This run uses the IHP SG13G2 PDK with a modified .lib file. The gates' delay, capacitance and power values were changed, so the results differ from those of the original IHP SG13G2. The other PDK files (.lef, .gds, wire RC) are unchanged.

$ cat src/rtl/bcd_scan_conv.sv
// Binary-to-BCD converter (shift-add-3, N_in+2 cycles per conversion) feeding a
// multiplexed active-low 7-segment scanner; start is ignored while busy.
module bcd_scan_conv #(
  parameter int N_in     = 10,
  parameter int N_DIG    = 4,
  parameter int N_out    = 7,
  parameter int SCAN_DIV = 50000
) (
  input  logic                 clk,
  input  logic                 rst_n,
  input  logic [N_in-1:0]      bin_in,
  input  logic                 start,
  input  logic                 blank_lz,
  output logic                 busy,
  output logic                 done,
  output logic [4*N_DIG-1:0]   bcd_out,
  output logic                 overflow,
  output logic [N_out-1:0]     seg,
  output logic [N_DIG-1:0]     an
);

  localparam int BW = 4 * N_DIG;
  localparam int CW = $clog2(N_in + 1);
  localparam int SW = (SCAN_DIV > 1) ? $clog2(SCAN_DIV) : 1;
  localparam int IW = (N_DIG > 1) ? $clog2(N_DIG) : 1;

  localparam logic [1:0] S_IDLE  = 2'd0;
  localparam logic [1:0] S_SHIFT = 2'd1;
  localparam logic [1:0] S_LOAD  = 2'd2;

  logic [1:0]       r_state;
  logic [N_in-1:0]  r_bin;
  logic [BW-1:0]    r_bcd;
  logic [CW-1:0]    r_cnt;
  logic             r_ovf;
  logic [BW-1:0]    r_bcd_out;
  logic             r_ovf_out;
  logic             r_done;
  logic [SW-1:0]    r_scan;
  logic [IW-1:0]    r_idx;
  logic [N_DIG-1:0] r_an;
  logic [N_out-1:0] r_seg;

  logic [BW-1:0]    w_adj;
  logic [N_DIG-1:0] w_lz;
  logic [3:0]       w_digit;
  logic             w_blank;
  logic [6:0]       w_seg;

  function automatic logic [6:0] fn_seg(input logic [3:0] d);
    case (d)
      4'd0:    fn_seg = 7'b1000000;
      4'd1:    fn_seg = 7'b1111001;
      4'd2:    fn_seg = 7'b0100100;
      4'd3:    fn_seg = 7'b0110000;
      4'd4:    fn_seg = 7'b0011001;
      4'd5:    fn_seg = 7'b0010010;
      4'd6:    fn_seg = 7'b0000010;
      4'd7:    fn_seg = 7'b1111000;
      4'd8:    fn_seg = 7'b0000000;
      4'd9:    fn_seg = 7'b0010000;
      default: fn_seg = 7'b1111111;
    endcase
  endfunction

  always_comb begin
    w_adj = r_bcd;
    for (int i = 0; i < N_DIG; i++) begin
      if (r_bcd[4*i +: 4] >= 4'd5) w_adj[4*i +: 4] = r_bcd[4*i +: 4] + 4'd3;
    end
  end

  // The bit leaving the top digit is dropped, so the register holds the value mod 10^N_DIG.
  always_ff @(posedge clk or negedge rst_n) begin
    if (!rst_n) begin
      r_state   <= S_IDLE;
      r_bin     <= '0;
      r_bcd     <= '0;
      r_cnt     <= '0;
      r_ovf     <= 1'b0;
      r_bcd_out <= '0;
      r_ovf_out <= 1'b0;
      r_done    <= 1'b0;
    end else begin
      r_done <= 1'b0;
      case (r_state)
        S_IDLE: begin
          if (start) begin
            r_bin   <= bin_in;
            r_bcd   <= '0;
            r_cnt   <= '0;
            r_ovf   <= 1'b0;
            r_state <= S_SHIFT;
          end
        end
        S_SHIFT: begin
          r_bcd <= {w_adj[BW-2:0], r_bin[N_in-1]};
          r_bin <= {r_bin[N_in-2:0], 1'b0};
          r_ovf <= r_ovf | w_adj[BW-1];
          r_cnt <= r_cnt + CW'(1);
          if (r_cnt == CW'(N_in - 1)) r_state <= S_LOAD;
        end
        S_LOAD: begin
          r_bcd_out <= r_bcd;
          r_ovf_out <= r_ovf;
          r_done    <= 1'b1;
          r_state   <= S_IDLE;
        end
        default: r_state <= S_IDLE;
      endcase
    end
  end

  // w_lz[i]: digits i..N_DIG-1 are all zero.
  always_comb begin
    logic z;
    z    = 1'b1;
    w_lz = '0;
    for (int i = N_DIG - 1; i >= 0; i--) begin
      z       = z & (r_bcd_out[4*i +: 4] == 4'd0);
      w_lz[i] = z;
    end
  end

  always_comb begin
    w_digit = 4'd0;
    w_blank = 1'b0;
    for (int i = 0; i < N_DIG; i++) begin
      if (r_idx == IW'(i)) begin
        w_digit = r_bcd_out[4*i +: 4];
        w_blank = blank_lz && w_lz[i] && (i != 0);
      end
    end
    w_seg = w_blank ? 7'b1111111 : fn_seg(w_digit);
  end

  // an and seg are both registered from the same index so they stay aligned.
  always_ff @(posedge clk or negedge rst_n) begin
    if (!rst_n) begin
      r_scan <= '0;
      r_idx  <= '0;
      r_an   <= ~N_DIG'(1);
      r_seg  <= 7'b1000000;
    end else begin
      if (r_scan == SW'(SCAN_DIV - 1)) begin
        r_scan <= '0;
        r_idx  <= (r_idx == IW'(N_DIG - 1)) ? '0 : r_idx + IW'(1);
      end else begin
        r_scan <= r_scan + SW'(1);
      end
      r_an  <= ~(N_DIG'(1) << r_idx);
      r_seg <= w_seg;
    end
  end

  assign busy     = (r_state != S_IDLE);
  assign done     = r_done;
  assign bcd_out  = r_bcd_out;
  assign overflow = r_ovf_out;
  assign seg      = r_seg;
  assign an       = r_an;

endmodule

$ cat config.mk
export PLATFORM = ihp-sg13g2
export DESIGN_NAME = bcd_scan_conv
export DESIGN_NICKNAME = d
export VERILOG_FILES = /design/src/rtl/bcd_scan_conv.sv
export SDC_FILE = /design/constraint.sdc
export NUM_CORES = 1
export LEC_CHECK = 0
export ABC_AREA = 0
export BUFFER_PORTS_ARGS = -buffer_cell sg13g2_buf_2
export CORE_MARGIN = 22
export CORE_UTILIZATION = 58
export DETAILED_ROUTE_END_ITERATION = 6
export GPL_TIMING_DRIVEN = 0
export LIB_FILES = /design/modified/sg13g2_stdcell_typ_1p20V_25C.lib
export PLACE_DENSITY = 0.79
export SLEW_MARGIN = 20
export SYNTH_ARGS = -nofsm -noshare
export SYNTH_HDL_FRONTEND = slang
export SYNTH_SLANG_ARGS = --single-unit
$ cat constraint.sdc
create_clock -name clk -period 1.5 [get_ports clk]
set_input_delay 0.225 -clock clk [delete_from_list [all_inputs] [get_ports clk]]
set_output_delay 0.225 -clock clk [all_outputs]
set_load 0.1 [all_outputs]
$ cat ihp-sg13g2_excerpts/config.mk
# Some lines of ihp-sg13g2/config.mk
# A value set with ?= is a default, which the design's own settings replace.
export DONT_USE_CELLS += \
sg13g2_lgcp_1 \
sg13g2_sighold \
sg13g2_slgcp_1 \
sg13g2_dfrbp_2
export IO_PLACER_V ?= Metal2
export IO_PLACER_H ?= Metal3
export CORE_MARGIN ?= 17.5
export PLACE_DENSITY ?= 0.65
export MIN_ROUTING_LAYER    ?= Metal2
export MAX_ROUTING_LAYER    ?= Metal5
$ cat ihp-sg13g2_excerpts/tech.lef
# Some lines of ihp-sg13g2/lef/sg13g2_tech.lef
LAYER Metal2
  TYPE ROUTING ;
  DIRECTION VERTICAL ;
  PITCH 0.48 ;
  WIDTH 0.20 ;
END Metal2
LAYER Metal3
  TYPE ROUTING ;
  DIRECTION HORIZONTAL ;
  PITCH 0.42 ;
  WIDTH 0.20 ;
END Metal3
LAYER Metal4
  TYPE ROUTING ;
  DIRECTION VERTICAL ;
  PITCH 0.48 ;
  WIDTH 0.20 ;
END Metal4
LAYER Metal5
  TYPE ROUTING ;
  DIRECTION HORIZONTAL ;
  PITCH 0.42 ;
  WIDTH 0.20 ;
END Metal5
# Some lines of ihp-sg13g2/lef/sg13g2_stdcell.lef
SITE CoreSite
  CLASS CORE ;
  SIZE 0.48 BY 3.78 ;
END CoreSite
$ cat ihp-sg13g2_excerpts/setRC.tcl
# Some lines of ihp-sg13g2/setRC.tcl
# kohm/um and pF/um, for estimates until the routed wires are extracted.
set_layer_rc -layer Metal2 -resistance 2.53519E-03 -capacitance 1.69121E-04
set_layer_rc -layer Metal3 -resistance 1.54329E-03 -capacitance 1.82832E-04
set_layer_rc -layer Metal4 -resistance 6.31424E-04 -capacitance 1.66454E-04
set_layer_rc -layer Metal5 -resistance 6.84051E-04 -capacitance 8.57431E-05
set_wire_rc -signal -resistance 2.07259E-03 -capacitance 1.73072E-04
set_wire_rc -clock -resistance 2.48603E-03 -capacitance 1.44812E-04
$ cat ihp-sg13g2_excerpts/modified/cells.lib
/* Modified .lib (not the original IHP SG13G2 values) */
/* An excerpt, not the whole library; the values are the modified ones that the flow read. It holds,
   for a selection of cell families, the type with the most total area after synthesis of the first
   run. It also covers part of the worst setup path after synthesis of the first run. Some of that
   path's arcs have their delay table, with only the index points near the path's slews and loads.
   Where several tables fit an arc's edges, the slowest sets its delay; tables that set no delay on
   this path are left out. The other tables are samples, cut to their first index points. Everything
   else is left out. */
/* /design/modified/sg13g2_stdcell_typ_1p20V_25C.lib (modified) */
library (sg13g2_stdcell_typ_1p20V_25C) {
  delay_model : table_lookup;
  capacitive_load_unit (1,pf);
  leakage_power_unit : "1pW";
  time_unit : "1ns";
  voltage_unit : "1V";
  nom_voltage : 1.2;
  power_lut_template (POWER_7x7ds1) {
    variable_1 : input_transition_time;
    variable_2 : total_output_net_capacitance;
  }
  lu_table_template (TIMING_DELAY_7x7ds1) {
    variable_1 : input_net_transition;
    variable_2 : total_output_net_capacitance;
  }
  power_lut_template (passive_POWER_7x1ds1) {
    variable_1 : input_transition_time;
  }
  cell (sg13g2_a21o_1) {
    area : 12.7008;
    pin (X) {
      direction : "output";
      function : "((A1*A2)+B1)";
      timing () {
        related_pin : "A1";
        timing_sense : positive_unate;
        timing_type : combinational;
        when : "!B1";
        cell_rise (TIMING_DELAY_7x7ds1) {
          index_1 ("0.0966, 0.174");
          index_2 ("0.001, 0.0234, 0.039");
          values ( \
            "0.145804, 0.234324, 0.289314", \
            "0.177584, 0.267508, 0.32254" \
          );
        }
      }
    }
    pin (A1) {
      direction : "input";
      capacitance : 0.00418507;
    }
    pin (A2) {
      direction : "input";
      capacitance : 0.0043233;
    }
    pin (B1) {
      direction : "input";
      capacitance : 0.00405271;
    }
  }
  cell (sg13g2_a22oi_1) {
    area : 10.8486;
    cell_leakage_power : 88.8736;
    pin (Y) {
      direction : "output";
      function : "!((A1*A2)+(B1*B2))";
      timing () {
        related_pin : "B1";
        timing_sense : negative_unate;
        timing_type : combinational;
        when : "(A1 * !A2)";
        cell_fall (TIMING_DELAY_7x7ds1) {
          index_1 ("0.0186, 0.0966, 0.174");
          index_2 ("0.001, 0.0234");
          values ( \
            "0.0491119, 0.165654", \
            "0.0813424, 0.212219", \
            "0.100937, 0.251695" \
          );
        }
      }
    }
    pin (A1) {
      direction : "input";
      capacitance : 0.00477956;
    }
    pin (A2) {
      direction : "input";
      capacitance : 0.00476736;
    }
    pin (B1) {
      direction : "input";
      capacitance : 0.00467832;
    }
    pin (B2) {
      direction : "input";
      capacitance : 0.0046437;
    }
  }
  cell (sg13g2_and2_1) {
    area : 9.072;
    cell_leakage_power : 173.389;
    pin (X) {
      direction : "output";
      function : "(A*B)";
      timing () {
        related_pin : "A";
        timing_sense : positive_unate;
        timing_type : combinational;
        cell_rise (TIMING_DELAY_7x7ds1) {
          index_1 ("0.0186, 0.0966, 0.174");
          index_2 ("0.001, 0.0234");
          values ( \
            "0.0563529, 0.11482", \
            "0.0837141, 0.143008", \
            "0.101669, 0.161666" \
          );
        }
      }
    }
    pin (A) {
      direction : "input";
      capacitance : 0.00386469;
    }
    pin (B) {
      direction : "input";
      capacitance : 0.0038549;
    }
  }
  cell (sg13g2_buf_2) {
    area : 9.072;
    cell_leakage_power : 208.777;
    pin (X) {
      direction : "output";
      function : "A";
      timing () {
        related_pin : "A";
        timing_sense : positive_unate;
        timing_type : combinational;
        cell_rise (TIMING_DELAY_7x7ds1) {
          index_1 ("0.0186, 0.0966, 0.174");
          index_2 ("0.001, 0.0468");
          values ( \
            "0.0527042, 0.11863", \
            "0.0878979, 0.15484", \
            "0.110669, 0.179003" \
          );
        }
      }
    }
    pin (A) {
      direction : "input";
      capacitance : 0.00398128;
    }
  }
  cell (sg13g2_dfrbpq_1) {
    area : 48.9888;
    cell_leakage_power : 301.204;
    pin (Q) {
      direction : "output";
      function : "IQ";
      timing () {
        related_pin : "CLK";
        timing_sense : non_unate;
        timing_type : rising_edge;
        cell_fall (TIMING_DELAY_7x7ds1) {
          index_1 ("0.0186, 0.0966");
          index_2 ("0.0648, 0.108, 0.18");
          values ( \
            "0.273782, 0.360772, 0.505462", \
            "0.308218, 0.395071, 0.540181" \
          );
        }
      }
    }
    pin (CLK) {
      direction : "input";
      capacitance : 0.00274198;
      internal_power () {
        rise_power (passive_POWER_7x1ds1) {
          index_1 ("0.0186, 0.0966");
          values ( \
            "0.0082851, 0.00799537" \
          );
        }
      }
    }
    pin (D) {
      direction : "input";
      capacitance : 0.00140542;
    }
    pin (RESET_B) {
      direction : "input";
      capacitance : 0.00503579;
    }
    ff (IQ,IQN) {
      clear : "RESET_B'";
      clocked_on : "CLK";
      next_state : "D";
    }
  }
  cell (sg13g2_inv_1) {
    area : 5.4432;
    cell_leakage_power : 46.6224;
    pin (Y) {
      direction : "output";
      function : "!(A)";
      timing () {
        related_pin : "A";
        timing_sense : negative_unate;
        timing_type : combinational;
        cell_rise (TIMING_DELAY_7x7ds1) {
          index_1 ("0.0186, 0.0966, 0.174");
          index_2 ("0.001, 0.0234, 0.039");
          values ( \
            "0.0160405, 0.0662196, 0.0999469", \
            "0.0310701, 0.0993556, 0.134427", \
            "0.0385783, 0.125603, 0.164765" \
          );
        }
      }
    }
    pin (A) {
      direction : "input";
      capacitance : 0.00344094;
    }
  }
  cell (sg13g2_mux2_1) {
    area : 18.144;
    cell_leakage_power : 305.46;
    pin (X) {
      direction : "output";
      function : "(!S*A0)+(S*A1)";
      timing () {
        related_pin : "A0";
        timing_sense : positive_unate;
        timing_type : combinational;
        cell_rise (TIMING_DELAY_7x7ds1) {
          index_1 ("0.0186, 0.0966, 0.174");
          index_2 ("0.001, 0.0234");
          values ( \
            "0.0575442, 0.108982", \
            "0.0834113, 0.135091", \
            "0.101014, 0.153344" \
          );
        }
      }
      internal_power () {
        related_pin : "S";
        rise_power (POWER_7x7ds1) {
          index_1 ("0.0186, 0.0966");
          index_2 ("0.001, 0.0234, 0.039");
          values ( \
            "0.00835063, 0.00870078, 0.00872608", \
            "0.0082666, 0.00859899, 0.00865272" \
          );
        }
      }
    }
    pin (A0) {
      direction : "input";
      capacitance : 0.00289177;
    }
    pin (A1) {
      direction : "input";
      capacitance : 0.00299999;
    }
    pin (S) {
      direction : "input";
      capacitance : 0.00525232;
    }
  }
  cell (sg13g2_nand2_1) {
    area : 7.2576;
    cell_leakage_power : 56.8719;
    pin (Y) {
      direction : "output";
      function : "!(A*B)";
    }
    pin (A) {
      direction : "input";
      capacitance : 0.00354969;
    }
    pin (B) {
      direction : "input";
      capacitance : 0.00366309;
    }
  }
  cell (sg13g2_nand3b_1) {
    area : 12.7008;
    pin (Y) {
      direction : "output";
      function : "!(!A_N*B*C)";
      timing () {
        related_pin : "A_N";
        timing_sense : positive_unate;
        timing_type : combinational;
        cell_fall (TIMING_DELAY_7x7ds1) {
          index_1 ("0.0186, 0.0966");
          index_2 ("0.001, 0.0234");
          values ( \
            "0.0929007, 0.26115", \
            "0.131405, 0.299677" \
          );
        }
      }
    }
    pin (A_N) {
      direction : "input";
      capacitance : 0.00273375;
    }
    pin (B) {
      direction : "input";
      capacitance : 0.0036569;
    }
    pin (C) {
      direction : "input";
      capacitance : 0.0036775;
    }
  }
  cell (sg13g2_nand4_1) {
    area : 10.8864;
    pin (Y) {
      direction : "output";
      function : "!(A*B*C*D)";
      timing () {
        related_pin : "B";
        timing_sense : negative_unate;
        timing_type : combinational;
        cell_rise (TIMING_DELAY_7x7ds1) {
          index_1 ("0.0966, 0.174, 0.3294");
          index_2 ("0.001, 0.0234");
          values ( \
            "0.0730621, 0.16857", \
            "0.0925042, 0.211641", \
            "0.117405, 0.279012" \
          );
        }
      }
    }
    pin (A) {
      direction : "input";
      capacitance : 0.00353137;
    }
    pin (B) {
      direction : "input";
      capacitance : 0.00370272;
    }
    pin (C) {
      direction : "input";
      capacitance : 0.00372576;
    }
    pin (D) {
      direction : "input";
      capacitance : 0.00368919;
    }
  }
  cell (sg13g2_nor2_1) {
    area : 7.2576;
    cell_leakage_power : 52.2418;
    pin (Y) {
      direction : "output";
      function : "!(A+B)";
    }
    pin (A) {
      direction : "input";
      capacitance : 0.00383126;
    }
    pin (B) {
      direction : "input";
      capacitance : 0.00367802;
    }
  }
  cell (sg13g2_nor4_2) {
    area : 21.7728;
    pin (Y) {
      direction : "output";
      function : "!(A+B+C+D)";
      timing () {
        related_pin : "A";
        timing_sense : negative_unate;
        timing_type : combinational;
        cell_rise (TIMING_DELAY_7x7ds1) {
          index_1 ("0.174, 0.3294");
          index_2 ("0.001, 0.0468");
          values ( \
            "0.122651, 0.345323", \
            "0.14075, 0.372779" \
          );
        }
      }
    }
    pin (A) {
      direction : "input";
      capacitance : 0.00725619;
    }
    pin (B) {
      direction : "input";
      capacitance : 0.00720362;
    }
    pin (C) {
      direction : "input";
      capacitance : 0.0071468;
    }
    pin (D) {
      direction : "input";
      capacitance : 0.0069728;
    }
  }
  cell (sg13g2_o21ai_1) {
    area : 9.072;
    cell_leakage_power : 97.5128;
    pin (Y) {
      direction : "output";
      function : "!((A1+A2)*B1)";
      timing () {
        related_pin : "A1";
        timing_sense : negative_unate;
        timing_type : combinational;
        cell_rise (TIMING_DELAY_7x7ds1) {
          index_1 ("0.0186, 0.0966, 0.174");
          index_2 ("0.001, 0.0234");
          values ( \
            "0.0528048, 0.176665", \
            "0.0753252, 0.202265", \
            "0.0899684, 0.224174" \
          );
        }
      }
      internal_power () {
        related_pin : "B1";
        rise_power (POWER_7x7ds1) {
          index_1 ("0.0186, 0.0966");
          index_2 ("0.001, 0.0234");
          values ( \
            "0.00200232, 0.00260952", \
            "0.00182099, 0.00233046" \
          );
        }
      }
    }
    pin (A1) {
      direction : "input";
      capacitance : 0.00337155;
    }
    pin (A2) {
      direction : "input";
      capacitance : 0.0033406;
    }
    pin (B1) {
      direction : "input";
      capacitance : 0.00320963;
    }
  }
  cell (sg13g2_or2_1) {
    area : 9.072;
    cell_leakage_power : 141.321;
    pin (X) {
      direction : "output";
      function : "(A+B)";
      timing () {
        related_pin : "A";
        timing_sense : positive_unate;
        timing_type : combinational;
        cell_rise (TIMING_DELAY_7x7ds1) {
          index_1 ("0.0186, 0.0966");
          index_2 ("0.001, 0.0234, 0.039");
          values ( \
            "0.045657, 0.0990962, 0.134277", \
            "0.0757596, 0.129623, 0.164846" \
          );
        }
      }
    }
    pin (A) {
      direction : "input";
      capacitance : 0.00269094;
    }
    pin (B) {
      direction : "input";
      capacitance : 0.00250386;
    }
  }
  cell (sg13g2_xnor2_1) {
    area : 14.5152;
    cell_leakage_power : 120.756;
    pin (Y) {
      direction : "output";
      function : "!(A^B)";
      timing () {
        related_pin : "A";
        timing_sense : non_unate;
        timing_type : combinational;
        cell_rise (TIMING_DELAY_7x7ds1) {
          index_1 ("0.0186, 0.0966, 0.174");
          index_2 ("0.001, 0.0234");
          values ( \
            "0.041885, 0.14354", \
            "0.0630921, 0.168309", \
            "0.0762663, 0.189703" \
          );
        }
      }
    }
    pin (A) {
      direction : "input";
      capacitance : 0.00713967;
    }
    pin (B) {
      direction : "input";
      capacitance : 0.00646215;
    }
  }
}
The following results are with the modified .lib, not the original.
### Word level (Yosys, flattened, before mapping)

Memories as Yosys holds them, arrays and structs flattened.
Cells that the tools add are included.

| word-level totals | value |
|---|---|
| flip-flop bits (word level) | 80 |
| bits in latches | 0 |
| RAM bits | 0 |
| bits in read-only memories | 112 |
| output and inout port bits | 30 |
| logic and storage cells | 76 |
| memories kept | 1 |

| operators by class | value |
|---|---|
| add/sub/neg operators | 7 |
| multiply operators | 0 |
| divide/modulo/power cells | 0 |
| magnitude comparators | 4 |
| equality and inequality tests | 9 |
| shifts and indexed selects | 1 |
| muxes and demuxes | 26 |
| bitwise logic cells | 4 |
| reduce and logical (&&, ||, !) cells | 12 |

Memory list:

| memory | words | bits a word | rd ports | clocked after Yosys merged registers in | write ports | RTL line | source |
|---|---|---|---|---|---|---|---|
| (no name shown) | 16 | 7 | 1 | 0 | 0 | 51 | `case (d)` |

Operator list:

| cell | count |
|---|---|
| $mux W4 | 9 |
| $mux W16 | 2 |
| $pmux W16 S2 | 1 |
| $pmux W10 S2 | 1 |
| $add A16 B1 Y16 const B | 1 |
| $add A4 B2 Y4 const B | 4 |
| $eq A16 B16 Y1 const B | 1 |
| $ge A4 B3 Y1 const B | 4 |
| $logic_not A4 Y1 | 3 |
| $mux W10 | 1 |
| $pmux W4 S2 | 1 |
| $mux W7 | 1 |
| $eq A2 B2 Y1 const B | 3 |
| $mux W2 | 3 |
| $mux W1 | 5 |
| $add A4 B1 Y4 const B | 1 |
| $eq A2 B1 Y1 const B | 2 |
| $eq A4 B4 Y1 const B | 1 |
| $logic_not A2 Y1 | 2 |
| $ne A2 B2 Y1 const B | 2 |
| $not A4 Y4 | 1 |
| $pmux W2 S2 | 1 |
| $reduce_and A2 Y1 | 2 |
| $reduce_bool A2 Y1 | 2 |
| other kinds (6) | 9 |

### Longest topological paths before layout

Gate-level depths: netlist of the first run.

| depth | value |
|---|---|
| depth in word-level cells | 8 |
| depth in mapped cells | 7 |
| mapped depth without buffers | 5 |

### Worst setup path before layout of the first run

No wires, ideal clock.

| timing path | value |
|---|---|
| kind | register to register |
| start point | register r_bcd_out[11], in the netlist bcd_out[11] |
| end point | register r_seg[5], in the netlist seg[5] |
| setup time | 0.124 ns |
| arrival time | 1.167 ns |
| slack | 0.210 ns |
| cell stages (with the launch flop) | 6 |
| path buffers | 0 |
| period minus slack after synthesis | 1.290 ns |
| path through | dfrbpq_1 -> nor4_2 -> a21o_1 -> a22oi_1 -> nand3b_1 -> nand4_1 |

| between the ends | value |
|---|---|
| word-level cells in the longest chain between the ends | 8 |
| elaborated cells on any way between the ends | 12 |

Ends and longest elaborated chain:

| item | RTL line | source |
|---|---|---|
| start, declared | 36 | `logic [BW-1:0] r_bcd_out;` |
| start signal, assigned | 104 | `r_bcd_out <= r_bcd;` |
| $logic_not A4 Y1 | 120 | `z = z & (r_bcd_out[4*i +: 4] == 4'd0);` |
| $and A1 B1 Y1 (2 in a row) | 120 |  |
| $logic_and A1 B1 Y1 | 131 | `w_blank = blank_lz && w_lz[i] && (i != 0);` |
| $mux W1 (3 in a row) | 129 | `if (r_idx == IW'(i)) begin` |
| $mux W7 (*) | 134 | `w_seg = w_blank ? 7'b1111111 : fn_seg(w_digit);` |
| named net w_seg[5] | 48 | `logic [6:0] w_seg;` |
| end signal, assigned | 152 | `r_seg <= w_seg;` |
| end, declared | 42 | `logic [N_out-1:0] r_seg;` |

The timed path passes the listed nets; every way through them passes the cells marked *.
A chain may end at the register's enable or synchronous reset.

### Final worst setup path of the first run

| timing path | value |
|---|---|
| start point | register r_state[0] |
| end point | register r_bcd_out[13], in the netlist bcd_out[13] |

| between the ends | value |
|---|---|
| word-level cells in the longest chain between the ends | 1 |

Ends and longest elaborated chain:

| item | RTL line | source |
|---|---|---|
| start, declared | 31 | `logic [1:0] r_state;` |
| start signal, assigned | 76 | `r_state <= S_IDLE;` |
| start signal, assigned | 93 | `r_state <= S_SHIFT;` |
| start signal, assigned | 101 | `if (r_cnt == CW'(N_in - 1)) r_state <= S_LOAD;` |
| $eq A2 B2 Y1 | 86 | `case (r_state)` |

Every way passes these cells.

### Cells and area after synthesis of the first run, for the excerpt's cell types

Cells by type:

| cell | count | total area (um2) |
|---|---|---|
| dfrbpq_1 | 80 | 3919.1 |
| mux2_1 | 34 | 616.9 |
| o21ai_1 | 30 | 272.2 |
| nand2_1 | 33 | 239.5 |
| xnor2_1 | 14 | 203.2 |
| a22oi_1 | 16 | 173.6 |
| nor2_1 | 22 | 159.7 |
| inv_1 | 24 | 130.6 |
| nor4_2 | 3 | 65.3 |
| or2_1 | 7 | 63.5 |
| buf_2 | 6 | 54.4 |
| a21o_1 | 4 | 50.8 |
| nand4_1 | 4 | 43.5 |
| and2_1 | 4 | 36.3 |
| nand3b_1 | 2 | 25.4 |
| types not in the excerpt (13) | 61 | 720.3 |
| total | 344 | 6774.4 |

### Slew, load and delay along the worst setup path after synthesis of the first run

No wires, ideal clock.

| start of the path | value |
|---|---|
| kind | register to register |
| clock arrival at the launching flip-flop | 0.0000 ns |

Arcs:

| cell | arc | edges | input transition (ns) | load (pF) | arc delay (ns) |
|---|---|---|---|---|---|
| dfrbpq_1 | CLK -> Q | rise -> fall | 0.0000 | 0.1131 | 0.3629 |
| nor4_2 | A -> Y | fall -> rise | 0.3154 | 0.0090 | 0.1796 |
| a21o_1 | A1 -> X | rise -> rise | 0.1377 | 0.0049 | 0.1782 |
| a22oi_1 | B1 -> Y | rise -> fall | 0.0479 | 0.0027 | 0.0705 |
| nand3b_1 | A_N -> Y | fall -> fall | 0.0738 | 0.0208 | 0.2692 |
| nand4_1 | B -> Y | fall -> rise | 0.2441 | 0.0014 | 0.1062 |

| end of the path | value |
|---|---|
| arrival time | 1.1666 ns |
| required time | 1.3765 ns |
| slack | 0.2099 ns |

The following results are with the modified .lib, not the original.
==> impl_results.rst, run 1 <==
.. list-table::
   :header-rows: 1

   * - Metric
     - Value
   * - Post-route Metal2 wirelength
     - 6346 um
   * - End-of-flow core utilization
     - 0.6783
   * - Most common flop cell mapped by yosys
     - dfrbpq_1
   * - Max Transition Viols Final
     - 0
   * - Initial cell density of the core
     - 0.5927
   * - Worst slew margin relative to its limit
     - 0.8387
   * - Synthesis-to-finish area growth
     - 14.43%
   * - Violated checks
     - fanout limit
   * - Remaining global-route overflow
     - 0
   * - Count of buffers added by post-CTS timing repair for setup
     - 0
   * - Root Buffer Master
     - buf_4
   * - RSZ-0062 raised after global routing
     - false
   * - Net count of the finished layout
     - 446
   * - Measured slew at the worst slew-check pin
     - around 0.4 ns
   * - Total DRC errors in the routed layout
     - 0
   * - Kind of critical path
     - register to register
   * - Placed wire-length estimate after detailed placement
     - ~8400 um
   * - Count of TritonRoute iterations in the first routing pass
     - 4
   * - Largest net degree at the start of global routing
     - 17
   * - Post-route ant nets
     - 0
   * - Number of tapcells
     - 0
   * - Final-report hold violation count
     - 0
   * - Number of placed instances with taps included
     - 413
   * - Number of storage elements in the synthesis netlist
     - 80
   * - LEAKAGE
     - 283.3 nW
   * - IO Count
     - 44
   * - Setup crit start kind
     - register
   * - Share of post-route cells with drive strength above 1
     - 0.1721
   * - Instance count of the mapped netlist
     - 344
   * - Die span in x
     - 152.1 um
   * - Clock slew at reported path FFs
     - 0.03 ns
   * - DRT iter0 DRCs
     - around 170
   * - Setup violation total in the final timing report
     - 0
   * - Worst skew pair latency
     - about 0.38 ns
   * - Endpoint required time on the critical path
     - 1.77 ns
   * - Maximum fanout along the worst path
     - 8
   * - FP Rows
     - 28
   * - Number of antenna violations at the first check in global routing
     - 0
   * - Highest Clock Rate
     - 0.7178 GHz
   * - Power density relative to cell area
     - between 900 and 1000 nW/um^2
   * - Setup Skew
     - 0.007926 ns
   * - Wire length after detailed routing
     - 11160 um
   * - Highest ir drop seen on vdd
     - 9826 uV
   * - Share of the clock period used by the worst path
     - 0.9287
   * - Min-delay worst type
     - input port to register
   * - Min cycle time layout
     - 1.393 ns
   * - Max capacitance violation total
     - 0
   * - TritonCTS buffer count
     - 17
   * - Mean cell area of the mapped netlist
     - 19.69 um^2
   * - Outcome
     - finished with violations
   * - Post-Synthesis Net Count
     - 358
   * - Antenna Cells
     - 0
   * - Metal3 wire len
     - 4500 um
   * - First-pass GRT wire length
     - between 15000 and 20000 um
   * - Routed Metal4 length
     - 315 um
   * - Final RePlAce weighted congestion
     - 0.5014
   * - Clock tree from TritonCTS
     - done
   * - Post-synthesis sequential area ratio
     - 0.5785
   * - Die area
     - between 20000 and 25000 um^2
   * - Crit. End Element
     - register
   * - H-Tree Depth
     - 4
   * - Pins over their fanout limit
     - 1
   * - Via/cell ratio
     - 6.407
   * - Routed wire length per instance
     - between 20 and 30 um
   * - Total global-route track usage
     - 0.06802
   * - Worst endpoint data arrival time
     - 1.66 ns
   * - Vias
     - 2755
   * - Synthesis warning total
     - 1
   * - TritonCTS sink count
     - 80
   * - Filler cells
     - 520
   * - Quantity of I/O buffers inserted on ports
     - 43
   * - Non-Filler Instances
     - 430
   * - Synth unique cells
     - 28
   * - Vias in the first global route
     - 2730
   * - CORE AREA
     - 11430 um^2
   * - Max Buffers Root-to-Sink
     - 2
   * - Total standard cell area after synthesis
     - ~6800 um^2
   * - Die height
     - 152.1 um
[synthesized netlist by cell type, drive strengths merged, types with 6 or more instances]
library cell,number,area [um^2]
a21oi,7,63.50
a22oi,16,173.6
buf,14,119.8
dfrbpq,80,3919
inv,24,130.6
mux2,34,616.9
nand2,33,239.5
nand2b,10,90.72
nand3,8,72.58
nor2,23,170.6
nor3,6,54.43
o21ai,30,272.2
or2,7,63.50
xnor2,14,203.2
xor2,8,116.1
[cell usage in the layout (no fill, tap or decap), types with 6 or more instances in the layout]
cell type,netlist,routed
mux2_1,34,34
o21ai_1,30,30
buf_1,7,31
buf_8,0,16
buf_2,6,51
or2_1,7,7
nor3_1,6,6
xnor2_1,14,14
nor2_1,22,22
xor2_1,8,8
dfrbpq_1,80,80
a22oi_1,16,16
inv_1,24,24
a21oi_1,7,7
nand2_1,33,33
nand3_1,8,8
nand2b_1,10,10
[cells by family after synthesis]
logic type | count (synthesis) | synth area share
flops | 80 | 0.5785
mux | 38 | 0.1136
simple gates | 109 | 0.1411
buf+inv | 38 | 0.03696
xor+xnor | 22 | 0.04714
compound gates | 57 | 0.08267
[through the flow]
stage	setup slack, ns	area (um^2)	hold WS [ns]	setup TNS, ns	power (mW)
CTS	0.04609	7747	0.07051	0	7.376
floorplan	0.2099	6775	0.2330	0	5.111
detailed placement	-0.03306	7354	0.2454	-0.1853	5.763
finish	0.1069	7753	0.08111	0	7.358
global route	0.03175	7753	0.05308	0	7.688
global placement	0.1466	7165	0.2410	0	5.614
[path summary, 6_finish.rpt]
kind                       startpoint           to  slack, ns  cells after the start
min in group asynchronous       rst_n    r_scan[0]       0.20                      2
hold / removal              bin_in[1]     r_bin[1]       0.08                      3
setup reg to reg           r_state[0]  bcd_out[13]       0.11                      8
max in group asynchronous       rst_n     r_bin[4]       0.79                      4
setup / recovery           r_state[0]  bcd_out[13]       0.11                      8
hold reg to reg             r_scan[3]    r_scan[3]       0.25                      1
[per-layer routing]
| metal | track usage | vias to the layer above | share of wire |
|---|---|---|---|
| Metal1 | - | 1427 | - |
| Metal2 | 0.1830 | 1246 | 0.57 |
| Metal3 | 0.09943 | 80 | 0.40 |
| Metal4 | 0 | 2 | 0.028 |
| Metal5 | 0 | - | 0.000090 |
[where the power goes]
group / switching, mW / total (mW) / internal (mW)
sequential: 0.420 / 3.21 / 2.79
combinational: 1.63 / 2.56 / 0.926
clock: 0.593 / 1.59 / 1.00
[flip-flops by register name (all words and copies together) (netlist names), 2 cells and up]
register / flops
bcd_out: 16
r_bcd: 16
r_scan: 16
r_bin: 10
seg: 7
an: 4
r_cnt: 4
r_idx: 2
r_state: 2
[worst max-delay path: stages (launching register included)]
cell	delay (ns)
dfrbpq_1	0.17
buf_1	0.11
buf_1	0.19
nand2b_1	0.14
buf_2	0.12
buf_2	0.16
buf_2	0.13
buf_2	0.14
mux2_1	0.13
[area by class of cell]
class | instances | area, um^2 | area share
buffer | 14 | 119.8 | 0.01545
clock buffer | 17 | 391.9 | 0.05055
inverter | 24 | 130.6 | 0.01685
multi-input combinational | 226 | 2609 | 0.3365
sequential | 80 | 3919 | 0.5055
timing repair buffer | 69 | 582.4 | 0.07512
[timing repair]
action | CTS | global route
hold buffers | 0 | 0
gates resized for setup | 1 | 2
endpoints found under the setup margin | 6 | 8
No activity file was read; power rests on OpenSTA's default activity.
==> inputs of run 2 (changes only) <==
- BUFFER_PORTS_ARGS: -buffer_cell sg13g2_buf_2 -> not set
- CORE_UTILIZATION: 58 -> 61
- DONT_BUFFER_PORTS: not set -> 1
- PLACE_DENSITY: 0.79 -> 0.78
The following results are with the modified .lib, not the original.
==> impl_results.rst, run 2 (synthesized netlist as in run 1, its figures left out) <==
.. list-table::
   :header-rows: 1

   * - Metric
     - Value
   * - Largest net degree at the start of global routing
     - 81 (+64)
   * - Power density relative to cell area
     - 960.6 nW/um^2 (+1.2%)
   * - Routed Metal4 length
     - 393 um (+25%)
   * - Synthesis-to-finish area growth
     - 10.18%
   * - Clock slew at reported path FFs
     - 0.04 ns (about the same)
   * - Total DRC errors in the routed layout
     - 0 (unchanged)
   * - Max Transition Viols Final
     - 0 (unchanged)
   * - FP Rows
     - 27 (-3.6%)
   * - Remaining global-route overflow
     - 0 (unchanged)
   * - Placed wire-length estimate after detailed placement
     - 7500 um (-11%)
   * - Vias
     - 2564 (-6.9%)
   * - Top metal layer carrying routed signals
     - Metal4
   * - LEAKAGE
     - 257.6 nW (-9.1%)
   * - Final RePlAce weighted congestion
     - 0.5043 (+0.58%)
   * - Setup Skew
     - 0.008349 ns (+0.0004230 ns)
   * - Setup violation total in the final timing report
     - 0 (unchanged)
   * - Worst slew margin relative to its limit
     - 0.8082 (-0.03056)
   * - Max Buffers Root-to-Sink
     - 2 (unchanged)
   * - Metal3 wire len
     - 4357 um (-3.2%)
   * - Share of post-route cells with drive strength above 1
     - 0.09162 (-0.08047)
   * - Endpoint required time on the critical path
     - 1.76 ns (about the same)
   * - H-Tree Depth
     - 4 (unchanged)
   * - Worst skew pair latency
     - 0.38 ns (about the same)
   * - Crit. End Element
     - register
   * - Commonest cells after routing, fill and taps aside
     - dfrbpq_1, mux2_1, nand2_1
   * - Non-Filler Instances
     - 382 (-11%)
   * - Share of the clock period used by the worst path
     - 0.9493 (+0.02059)
   * - Routed wire length per instance
     - 28.10 um (+8.2%)
   * - Count of TritonRoute iterations in the first routing pass
     - 4 (unchanged)
   * - Total global-route track usage
     - 0.06675 (-0.001269)
   * - Max capacitance violation total
     - 0 (unchanged)
   * - Maximum fanout along the worst path
     - 8 (unchanged)
   * - Number of tapcells
     - 0 (unchanged)
   * - Root Buffer Master
     - buf_4
   * - Most frequent standard cell in the layout excluding fill and tap cells
     - dfrbpq_1
   * - Hold slack final
     - 0.03481 ns (-0.04631 ns)
   * - Violated checks
     - fanout limit
   * - Outcome
     - finished with violations
   * - Via/cell ratio
     - 6.712 (+4.8%)
   * - DRT iter0 DRCs
     - 226 (+37%)
   * - Quantity of I/O buffers inserted on ports
     - 0 (-100%)
   * - Die area
     - 22320 um^2 (-3.5%)
   * - Post-route ant nets
     - 0 (unchanged)
   * - Highest Clock Rate
     - 0.7023 GHz (-2.2%)
   * - Kind of critical path
     - register to register
   * - CORE AREA
     - 10730 um^2 (-6.1%)
   * - TritonCTS sink count
     - 80 (unchanged)
   * - Highest ir drop seen on vdd
     - 9197 uV (-6.4%)
   * - Filler cells
     - 449 (-14%)
   * - Clock tree from TritonCTS
     - done
   * - Final-report hold violation count
     - 0 (unchanged)
   * - Die span in x
     - 149.4 um (-1.8%)
   * - TritonCTS buffer count
     - 17 (unchanged)
   * - Number of antenna violations at the first check in global routing
     - 0 (unchanged)
   * - Vias in the first global route
     - 2443 (-11%)
   * - Number of placed instances with taps included
     - 356 (-14%)
   * - Min-delay worst type
     - input port to register
   * - Setup crit start kind
     - register
   * - Initial cell density of the core
     - 0.6315 (+0.03879)
   * - Antenna Cells
     - 0 (unchanged)
   * - Wire length after detailed routing
     - 10740 um (-3.8%)
   * - Measured slew at the worst slew-check pin
     - 0.4810 ns (+0.07662 ns)
   * - Min cycle time layout
     - 1.424 ns (+0.03088 ns)
   * - Die height
     - 149.4 um (-1.8%)
   * - End-of-flow core utilization
     - 0.6958 (+0.01750)
   * - Net count of the finished layout
     - 398 (-11%)
   * - RSZ-0062 raised after global routing
     - false
   * - Post-route Metal2 wirelength
     - 5984 um (-5.7%)
   * - Pins over their fanout limit
     - 3 (+2)
   * - First-pass GRT wire length
     - 16520 um (-7.5%)
   * - IO Count
     - 44 (unchanged)
   * - Worst endpoint data arrival time
     - 1.68 ns (+0.02 ns)
run 2: layout make-up:
| type | instances | area [um^2] | area share |
|---|---|---|---|
| Sequential cell | 80 | 3923 | 0.5255 |
| Multi-Input combinational cell | 226 | 2605 | 0.3491 |
| Clock buffer | 17 | 391.9 | 0.05250 |
| Timing Repair Buffer | 21 | 293.9 | 0.03938 |
| Inverter | 24 | 130.6 | 0.01750 |
| Buffer | 14 | 119.8 | 0.01604 |
run 2: stage by stage:
step,power [mW],cell area [um^2],worst slack [ns],setup TNS [ns]
after floorplan,5.111,6775,0.2099,0
after global placement,5.403,6775,0.05274,0
after detailed placement,5.538,6862,-0.02625,-0.1385
after CTS,7.143,7256,0.02182,0
after global routing,7.493,7464,0.001873,0
final,7.170,7464,0.07601,0
run 2: worst paths after layout:
| check | from | end | slack (ns) | cells past startpoint |
|---|---|---|---|---|
| setup / recovery | bcd_out[6] | seg[3] | 0.08 | 6 |
| hold / removal | bin_in[7] | r_bin[7] | 0.03 | 2 |
| setup reg to reg | bcd_out[6] | seg[3] | 0.08 | 6 |
| hold reg to reg | r_scan[3] | r_scan[3] | 0.26 | 1 |
| max in group asynchronous | rst_n | an[3] | 1.41 | 1 |
| min in group asynchronous | rst_n | r_bin[8] | 0.04 | 1 |
run 2: timing repair:
| action | CTS | global route |
|---|---|---|
| hold endpoints to repair | 55 | 44 |
| gates resized for setup | 1 | 3 |
| setup buffers | 0 | 1 |
| setup endpoints to repair | 6 | 8 |
run 2: power breakdown:
part           internal [mW]  switching (mW)  total (mW)
clock                   1.00           0.597        1.60
sequential              2.79            1.14        3.93
combinational          0.791           0.852        1.64
total                   4.58            2.59        7.17
run 2: layer usage:
layer / vias to the layer above / GRT usage
Metal1: 1324 / -
Metal2: 1164 / 0.1836
Metal3: 76 / 0.09454
Metal4: 0 / 0
Metal5: - / 0
run 2: critical path: stages (launching register included):
cell,delay (ns)
dfrbpq_1,0.45
mux4_1,0.20
buf_1,0.08
buf_1,0.15
nand2b_1,0.16
a21o_1,0.16
nand3_1,0.09
==> inputs of run 3 (changes only) <==
- CORE_UTILIZATION: 61 -> 63
- CTS_BUF_LIST: not set -> sg13g2_buf_8
- PLACE_DENSITY: 0.78 -> 0.8
The following results are with the modified .lib, not the original.
==> impl_results.rst, run 3 (synthesized netlist as in run 1, its figures left out) <==
.. list-table::
   :header-rows: 1

   * - Metric
     - Value
   * - Outcome
     - finished with violations
   * - Violated checks
     - fanout limit
   * - Maximum fanout along the worst path
     - 8 (unchanged)
   * - LEAKAGE
     - 251.6 nW (-2.3%)
   * - Clock tree from TritonCTS
     - done
   * - Share of the clock period used by the worst path
     - 0.9587 (+0.009354)
   * - Die area
     - 21820 um^2 (-2.2%)
   * - Net count of the finished layout
     - 390 (-2.0%)
   * - Placed wire-length estimate after detailed placement
     - 7419 um (-1.1%)
   * - Antenna Cells
     - 0 (unchanged)
   * - H-Tree Depth
     - 4 (unchanged)
   * - Hold slack final
     - 0.07800 ns (+0.04319 ns)
   * - Routed wire length per instance
     - 27.55 um (-2.0%)
   * - Die height
     - 147.7 um (-1.1%)
   * - IO Count
     - 44 (unchanged)
   * - Min cycle time layout
     - 1.438 ns (+0.01403 ns)
   * - Clock slew at reported path FFs
     - 0.03 ns (about the same)
   * - Worst endpoint data arrival time
     - 1.56 ns (-0.12 ns)
   * - DRT iter0 DRCs
     - 152 (-33%)
   * - Max Transition Viols Final
     - 0 (unchanged)
   * - Worst slew margin relative to its limit
     - 0.8046 (-0.003565)
   * - Post-DP Area
     - 6862 um^2 (unchanged)
   * - Most used cell along the critical path
     - buf_1
   * - Highest ir drop seen on vdd
     - 9220 uV (+0.26%)
   * - Via/cell ratio
     - 6.567 (-2.2%)
   * - Max Buffers Root-to-Sink
     - 2 (unchanged)
   * - Initial cell density of the core
     - 0.6432 (+0.01175)
   * - Setup crit start kind
     - register
   * - End-of-flow core utilization
     - 0.6918 (-0.003938)
   * - Measured slew at the worst slew-check pin
     - 0.4900 ns (+0.008939 ns)
   * - Slowest Stage Delay on Critical Path
     - 0.47 ns (+0.02 ns)
   * - Worst skew pair latency
     - 0.24 ns (-0.14 ns)
   * - Setup Skew
     - 0.005400 ns (-0.002948 ns)
   * - Total DRC errors in the routed layout
     - 0 (unchanged)
   * - Switching power total
     - 2.554 mW (-1.3%)
   * - Remaining global-route overflow
     - 0 (unchanged)
   * - CP cell instances
     - mux4_1, buf_1, buf_1, nand2b_1, a21o_1, nand3_1
   * - R2R setup slack
     - 0.06 ns (about the same)
   * - Setup violation total in the final timing report
     - 0 (unchanged)
   * - CORE AREA
     - 10530 um^2 (-1.8%)
   * - Share of post-route cells with drive strength above 1
     - 0.08824 (-0.003388)
   * - FP Rows
     - 27 (unchanged)
   * - Most frequent standard cell in the layout excluding fill and tap cells
     - dfrbpq_1
   * - Final-report hold violation count
     - 0 (unchanged)
   * - Die span in x
     - 147.7 um (-1.1%)
   * - TritonCTS sink count
     - 80 (unchanged)
   * - Proportion of power drawn by combinational gates
     - 0.224 (-0.005)
   * - Wire length after detailed routing
     - 10300 um (-4.0%)
   * - Synthesis-to-finish area growth
     - 7.552%
   * - Quantity of I/O buffers inserted on ports
     - 0 (unchanged)
   * - Commonest cells after routing, fill and taps aside
     - dfrbpq_1, mux2_1, nand2_1
   * - Internal power
     - 4.578 mW (about the same)
   * - Number of antenna violations at the first check in global routing
     - 0 (unchanged)
   * - Fin area
     - 7287 um^2 (-2.4%)
   * - Vias in the first global route
     - 2408 (-1.4%)
   * - Endpoint required time on the critical path
     - 1.62 ns (-0.14 ns)
   * - Number of tapcells
     - 0 (unchanged)
   * - Max capacitance violation total
     - 0 (unchanged)
   * - Slowest CP cell
     - dfrbpq_1
   * - Crit. End Element
     - register
   * - TritonCTS buffer count
     - 17 (unchanged)
   * - Highest Clock Rate
     - 0.6954 GHz (-0.98%)
   * - Sequential Power Share
     - 0.553 (+0.005)
   * - Switching power as a share of total power
     - 0.3581 (-0.002807)
   * - Largest net degree at the start of global routing
     - 81 (unchanged)
   * - First-pass GRT wire length
     - 16240 um (-1.7%)
   * - Min-delay worst type
     - input port to asynchronous set/reset pin
   * - Pins over their fanout limit
     - 1 (-2)
   * - Kind of critical path
     - register to register
   * - Post-route ant nets
     - 0 (unchanged)
   * - RSZ-0062 raised after global routing
     - false
   * - Clock Power Share
     - 0.223 (about the same)
   * - Root Buffer Master
     - buf_8
   * - Final RePlAce weighted congestion
     - 0.4955 (-1.7%)
   * - Vias
     - 2456 (-4.2%)
   * - Total global-route track usage
     - 0.06728 (+0.0005218)
   * - Count of TritonRoute iterations in the first routing pass
     - 4 (unchanged)
   * - Power density relative to cell area
     - 978.8 nW/um^2 (+1.9%)
   * - Filler cells
     - 446 (-0.67%)
[run 3: cell types whose count changed in the layout (fill, tap and decap cells not counted)]
cell           before  now
buf_16              2    0
buf_4               3    2
buf_8              16   17
dfrbpq_1           78   79
dfrbpq_2            2    1
dlygate4sd3_1       6    0
nor2b_1             5    4
nor2b_2             0    1
[run 3: critical path: cells and delay by family, from the launching register on]
family                 cells  cell delay (ns)
AO/OA/AOI/OAI              1             0.15
buffers and inverters      2             0.23
flip-flops                 1             0.47
multiplexers               1             0.22
AND/OR/NAND/NOR            2             0.25
[run 3: worst paths after layout]
kind	start	end	depth (start not counted)
max	bcd_out[14]	seg[3]	6
min	rst_n	r_bcd[0]	0
max reg2reg	bcd_out[14]	seg[3]	6
min reg2reg	r_scan[3]	r_scan[3]	1
max in group asynchronous	rst_n	bcd_out[9]	0
min in group clk	bin_in[0]	r_bin[0]	2
[run 3: per-stage QoR]
step	instances	total power, mW	TNS (ns)	worst slack [ns]
detailed placement	356	5.543	-0.09793	-0.02080
CTS	373	7.156	0	0.02407
global placement	344	5.394	0	0.06129
global route	374	7.457	0	0.007495
finish	374	7.132	0	0.06198
floorplan	344	5.111	0	0.2099
[run 3: per-layer routing]
| layer | share of wire | vias up | wire, um | global-route usage |
|---|---|---|---|---|
| Metal5 | 0 | - | 0 | 0 |
| Metal4 | 0.029 | 0 | 294 | 0.003848 |
| Metal3 | 0.40 | 40 | 4155 | 0.09247 |
| Metal1 | - | 1307 | - | - |
| Metal2 | 0.57 | 1109 | 5853 | 0.1851 |
[run 3: layout make-up]
class | instances | area, um^2 | share of cell area
multi-input cells | 226 | 2609 | 0.3581
plain buffers | 14 | 119.8 | 0.01643
repair buffers | 13 | 105.2 | 0.01444
flip-flops and latches | 80 | 3921 | 0.5381
clock buffers | 17 | 401.0 | 0.05503
inverters | 24 | 130.6 | 0.01793
[run 3: what timing repair did]
item,in CTS,in global routing
hold buffers,0,0
resized for setup,1,3
setup buffers,0,1
pin swaps,0,0
endpoints found under the setup margin,6,12
[run 3: power groups by stage]
stage                     clock, mW  combinational, mW  sequential [mW]
after floorplan                   0               1.32             3.79
after global placement            0               1.45             3.95
after detailed placement          0               1.58             3.96
after CTS                      1.62               1.59             3.95
after global routing           1.69               1.76             4.00
final                          1.59               1.60             3.95
